$ cat config.mk
export PLATFORM = ihp-sg13g2
export DESIGN_NAME = reg_file
export DESIGN_NICKNAME = d
export VERILOG_FILES = /design/src/rtl/reg_file_pkg.sv /design/src/rtl/reg_file_clr_seq.sv /design/src/rtl/reg_file.sv
export SDC_FILE = /design/constraint.sdc
export NUM_CORES = 1
export LEC_CHECK = 0
export ABC_AREA = 1
export BUFFER_PORTS_ARGS = -buffer_cell sg13g2_buf_2
export CAP_MARGIN = 20
export CORE_MARGIN = 17
export CORE_UTILIZATION = 60
export CTS_BUF_LIST = sg13g2_buf_16
export CTS_CLUSTER_DIAMETER = 30
export DETAILED_ROUTE_END_ITERATION = 7
export PLACE_DENSITY = 0.8
export SYNTH_ARGS = -nofsm -noshare
export SYNTH_HDL_FRONTEND = slang
export SYNTH_SLANG_ARGS = --single-unit
$ cat constraint.sdc
create_clock -name clk_i -period 1.3 [get_ports clk_i]
set_input_delay 0 -clock clk_i [delete_from_list [all_inputs] [get_ports clk_i]]
set_output_delay 0 -clock clk_i [all_outputs]
set_load 0.01 [all_outputs]
$ cat src/rtl/reg_file_pkg.sv
// reg_file_pkg: shared FSM state encoding for the register file and its clear sequencer.
package reg_file_pkg;
   typedef enum logic {IDLE = 1'b0, CLEAR = 1'b1} state_e;
endpackage

$ cat src/rtl/reg_file_clr_seq.sv
// reg_file_clr_seq: clear-sweep FSM, walks addresses 0..DEPTH-1 one per enabled edge.
module reg_file_clr_seq
   import reg_file_pkg::*;
#(
   parameter int DEPTH = 8,
   parameter int AW    = 3
) (
   input  logic          clk_i,
   input  logic          rst_ni,
   input  logic          cen_i,
   input  logic          clr_i,
   output logic          busy_o,
   output logic          clr_en_o,
   output logic [AW-1:0] clr_addr_o
);
   state_e        state_q, state_d;
   logic [AW-1:0] cnt_q, cnt_d;
   logic          last;
   always_comb begin
      last    = cnt_q == AW'(DEPTH - 1);
      state_d = (state_q == IDLE) ? (clr_i ? CLEAR : IDLE) : (last ? IDLE : CLEAR);
      cnt_d   = (state_q == CLEAR && !last) ? cnt_q + 1'b1 : '0;
   end
   always_ff @(posedge clk_i or negedge rst_ni)
      if (!rst_ni) begin
         state_q <= IDLE;
         cnt_q   <= '0;
      end else if (cen_i) begin
         state_q <= state_d;
         cnt_q   <= cnt_d;
      end
   assign busy_o     = state_q == CLEAR;
   assign clr_en_o   = busy_o;
   assign clr_addr_o = cnt_q;
endmodule

$ cat src/rtl/reg_file.sv
// reg_file: DEPTH x WIDTH register file, two registered read ports with write-first bypass,
// optional hard-wired zero register and a multi-cycle clear sweep.
module reg_file
   import reg_file_pkg::*;
#(
   parameter int WIDTH    = 8,
   parameter int DEPTH    = 8,
   parameter int ZERO_REG = 1,
   localparam int AW      = $clog2(DEPTH)
) (
   input  logic             clk_i,
   input  logic             rst_ni,
   input  logic             cen_i,
   input  logic             wr_en_i,
   input  logic [AW-1:0]    wr_addr_i,
   input  logic [WIDTH-1:0] wr_data_i,
   input  logic [AW-1:0]    rd_addr_a_i,
   input  logic [AW-1:0]    rd_addr_b_i,
   input  logic             clr_i,
   output logic [WIDTH-1:0] out_a_o,
   output logic [WIDTH-1:0] out_b_o,
   output logic             busy_o
);
   logic [WIDTH-1:0] mem_q [DEPTH];
   logic [WIDTH-1:0] mem_d [DEPTH];
   logic [WIDTH-1:0] out_a_q, out_a_d, out_b_q, out_b_d;
   logic             clr_en, wr_ok;
   logic [AW-1:0]    clr_addr;

   reg_file_clr_seq #(.DEPTH(DEPTH), .AW(AW)) u_clr_seq (
      .clk_i      (clk_i),
      .rst_ni     (rst_ni),
      .cen_i      (cen_i),
      .clr_i      (clr_i),
      .busy_o     (busy_o),
      .clr_en_o   (clr_en),
      .clr_addr_o (clr_addr)
   );

   // Out-of-range and (optionally) zero addresses neither store nor read back.
   function automatic logic valid(input logic [AW-1:0] a);
      return ({1'b0, a} < (AW + 1)'(DEPTH)) && !(ZERO_REG != 0 && a == '0);
   endfunction

   function automatic logic [WIDTH-1:0] rd_val(input logic [AW-1:0] a, input logic [WIDTH-1:0] m,
                                               input logic wok, input logic [AW-1:0] wa,
                                               input logic [WIDTH-1:0] wd);
      return !valid(a) ? '0 : (wok && wa == a) ? wd : m;
   endfunction

   always_comb begin
      wr_ok   = wr_en_i && !busy_o && valid(wr_addr_i);
      mem_d   = mem_q;
      if (clr_en) mem_d[clr_addr] = '0;
      if (wr_ok) mem_d[wr_addr_i] = wr_data_i;
      out_a_d = busy_o ? '0 : rd_val(rd_addr_a_i, mem_q[rd_addr_a_i], wr_ok, wr_addr_i, wr_data_i);
      out_b_d = busy_o ? '0 : rd_val(rd_addr_b_i, mem_q[rd_addr_b_i], wr_ok, wr_addr_i, wr_data_i);
   end

   always_ff @(posedge clk_i or negedge rst_ni)
      if (!rst_ni) begin
         mem_q   <= '{default: '0};
         out_a_q <= '0;
         out_b_q <= '0;
      end else if (cen_i) begin
         mem_q   <= mem_d;
         out_a_q <= out_a_d;
         out_b_q <= out_b_d;
      end

   assign out_a_o = out_a_q;
   assign out_b_o = out_b_q;
endmodule

==> impl_metrics.json <==
{
  "cts_buffers": 17,
  "die_w_um": 155,
  "hold_ws_ns": 0.0391,
  "synth_fp_nets": 664,
  "p_int_mw": 7.04,
  "multi_input_area_um2": 3880,
  "cts.sinks": 84,
  "ys_seq_elements": 84,
  "setup.worst_path.start_class": "flip-flop",
  "cts.clk_slew.worst_paths_ns": 0.02,
  "hp-class": "input pin to flip-flop",
  "worst_pin_slew_ns": 0.383,
  "max_stage_delay_ns": 0.20,
  "syn_area_um2": 8760,
  "dp_hpwl_um": 15500,
  "start_util_pct": 62.0,
  "vias_per_cell": 6.72,
  "cellLeakagePower_nw": 315,
  "initialDrtViolationCount": 585,
  "drtAntennaViolNets": 0,
  "reg2reg_setup_slack_ns": 0.11,
  "clock_path_buffers": 2,
  "grt_usage_pct": 12.0,
  "violations": "max-fanout violations",
  "route.detailed.drc": 0,
  "worstHoldStart": "wr_data_i[3]",
  "power_frac_comb_pct": 16.6,
  "grt-ovfl-total": 0,
  "switchingPower_mw": 2.22,
  "syn2layout_area_growth_pct": 15.4,
  "reg2reg_from": "u_clr_seq.busy_o$_DFFE_PN0P_",
  "path_cells": "buf_1, nor2_1, inv_1, a21oi_1, inv_2, a21oi_1, nand2_1, nand2_1",
  "fin_crit_sh_pct": 91.6,
  "die_h_um": 155,
  "root_buffer": "buf_16",
  "drv_fanout": 1,
  "drive_above_1_share_pct": 11.2,
  "skew_ns": 0.0156,
  "cp.arrival_ns": 1.30,
  "hold_viol_final": 0,
  "via_count": 4958,
  "routed_wl_um": 20300,
  "worstSetupPathType": "flip-flop to flip-flop",
  "netSwitchingFraction_pct": 24.0,
  "endpoint_kind": "flip-flop",
  "taps": 0,
  "fin_crit_ns": 1.19,
  "setup_viol": 0,
  "die-area_um2": 24000,
  "rows": 31,
  "syn_area_per_cell_um2": 13.6,
  "routedWlPerCell_um": 27.6,
  "outcome": "finished with violations",
  "insertion_delay_ns": 0.22,
  "register_area_um2": 4120,
  "antenna_found_initial": 0,
  "drv_cap": 0,
  "post-cts-setup-buffers": 0,
  "slowest_stage": "dfrbpq_1",
  "p_per_area_nw_per_um2": 917,
  "grt_max_degree": 17,
  "yosys_warnings": 1,
  "drt-pass1-iter-count": 5,
  "place_congestion": 0.540,
  "htree_levels": 4,
  "diodes": 0,
  "finalSetupTns_ns": 0,
  "power_frac_seq_pct": 53.3,
  "required_ns": 1.41,
  "cp-startpoint": "u_clr_seq.busy_o$_DFFE_PN0P_",
  "grt_pass1_vias": 4792,
  "power_frac_clock_pct": 30.1,
  "num-fill-cells": 663,
  "slew_headroom_pct": 84.7,
  "rsz0062_at_grt": "false",
  "port_buffers": 38,
  "drv_slew": 0,
  "synth-seq-area-share_pct": 47.0,
  "timing.fmax_mhz": 840,
  "syn_inst": 642,
  "vdd_drop_max_mv": 24.5,
  "grt_pass1_wl_um": 32200,
  "nets": 750,
  "core_area_um2": 14100,
  "cts_tree": "built",
  "synth.distinct_cells": 25,
  "cp_max_fo": 7,
  "ios": 39
}
[sequential cells by signal, summed over array words and instances (netlist names)]
| signal | cells |
|---|---|
| mem_q | 64 |
| out_a_o | 8 |
| out_b_o | 8 |
| u_clr_seq.clr_addr_o | 3 |
| u_clr_seq.busy_o | 1 |
[power groups by stage]
stage	sequential, mW	clock [mW]	combinational, mW
6_report	4.94	2.79	1.53
5_1_grt	4.99	2.91	1.72
4_1_cts	4.93	2.81	1.50
3_5_place_dp	4.95	0	1.47
3_3_place_gp	4.93	0	1.42
2_1_floorplan	4.83	0	1.04
[path summary, 6_finish.rpt]
path | end | depth (start not counted)
setup / recovery | out_a_o[6]$_DFFE_PN0P_ | 8
hold / removal | mem_q[51]$_DFFE_PN0P_ | 3
setup reg to reg | out_a_o[6]$_DFFE_PN0P_ | 8
hold reg to reg | out_b_o[2]$_DFFE_PN0P_ | 2
max in group asynchronous | mem_q[10]$_DFFE_PN0P_ | 3
min in group asynchronous | out_b_o[0]$_DFFE_PN0P_ | 1
[cell type report]
class                           count  share of cell area [%]
Multi-Input combinational cell    451                    38.4
Sequential cell                    84                    40.7
Clock inverter                     12                   0.646
Timing Repair Buffer              106                    8.76
Clock buffer                       17                    7.63
Inverter                           68                    3.81
[layout by cell type (no fill, tap or decap)]
cell,instances
inv_1,74
nand2_1,136
inv_2,5
nand4_1,3
a21oi_1,74
nand2_2,5
buf_2,46
nor2_2,3
a21o_1,4
dfrbpq_1,84
xor2_1,2
buf_4,2
a21oi_2,2
nor2b_2,1
nor3_1,4
nor3_2,1
nor2b_1,6
buf_16,17
dlygate4sd3_1,2
nand3_1,41
buf_1,56
o21ai_1,120
nor2_1,27
nand2b_1,18
inv_4,1
xnor2_1,4
[timing repair]
action | 4_1_cts | 5_1_grt
endpoints found under the setup margin | 0 | 1
hold buffers | 2 | 0
endpoints found under the hold margin | 2 | 0
resized for setup | 0 | 1
[routing by layer]
metal	track usage (%)	routed length [µm]
Metal3	18.2	9030
Metal5	0	17
Metal2	29.6	9090
Metal4	1.44	2210
[kinds of logic (layout without fill, tap and decap cells)]
family	count (synthesis)	in the layout	synth area share, %
compound gates	200	200	21.0
xor+xnor	6	6	0.995
buf+inv	107	203	8.64
flops	84	84	47.0
simple gates	245	245	22.4
[per-stage QoR]
step	instances	total power [mW]	setup WS, ns	util [%]	cell area, µm²
6_report	738	9.26	0.110	71.6	10100
5_1_grt	738	9.63	0.0311	71.6	10100
4_1_cts	738	9.24	0.0908	71.6	10100
3_5_place_dp	707	6.42	0.117	65.4	9240
3_3_place_gp	707	6.35	0.174	65.4	9240
2_1_floorplan	642	5.87	0.292	-	8760
[Yosys cell counts (all sizes together)]
| library cell | instances | area [µm²] |
|---|---|---|
| nor2 | 30 | 229 |
| dfrbpq | 84 | 4120 |
| a21o | 4 | 50.8 |
| xor2 | 2 | 29.0 |
| nor2b | 7 | 67.1 |
| a21oi | 76 | 700 |
| nand2 | 141 | 1040 |
| nand4 | 3 | 32.7 |
| xnor2 | 4 | 58.1 |
| nand2b | 18 | 163 |
| nor3 | 5 | 52.6 |
| buf | 39 | 374 |
| nand3 | 41 | 372 |
| o21ai | 120 | 1090 |
| inv | 68 | 383 |
[worst max-delay path: cells and delay by family, from the launching register on]
| family | cells | cell delay (ns) |
|---|---|---|
| and+or+nand+nor | 3 | 0.24 |
| AOI/OAI and AO/OA | 2 | 0.27 |
| buffers and inverters | 3 | 0.37 |
| DFF | 1 | 0.20 |
Note: power is estimated with default switching activity, not from simulation.
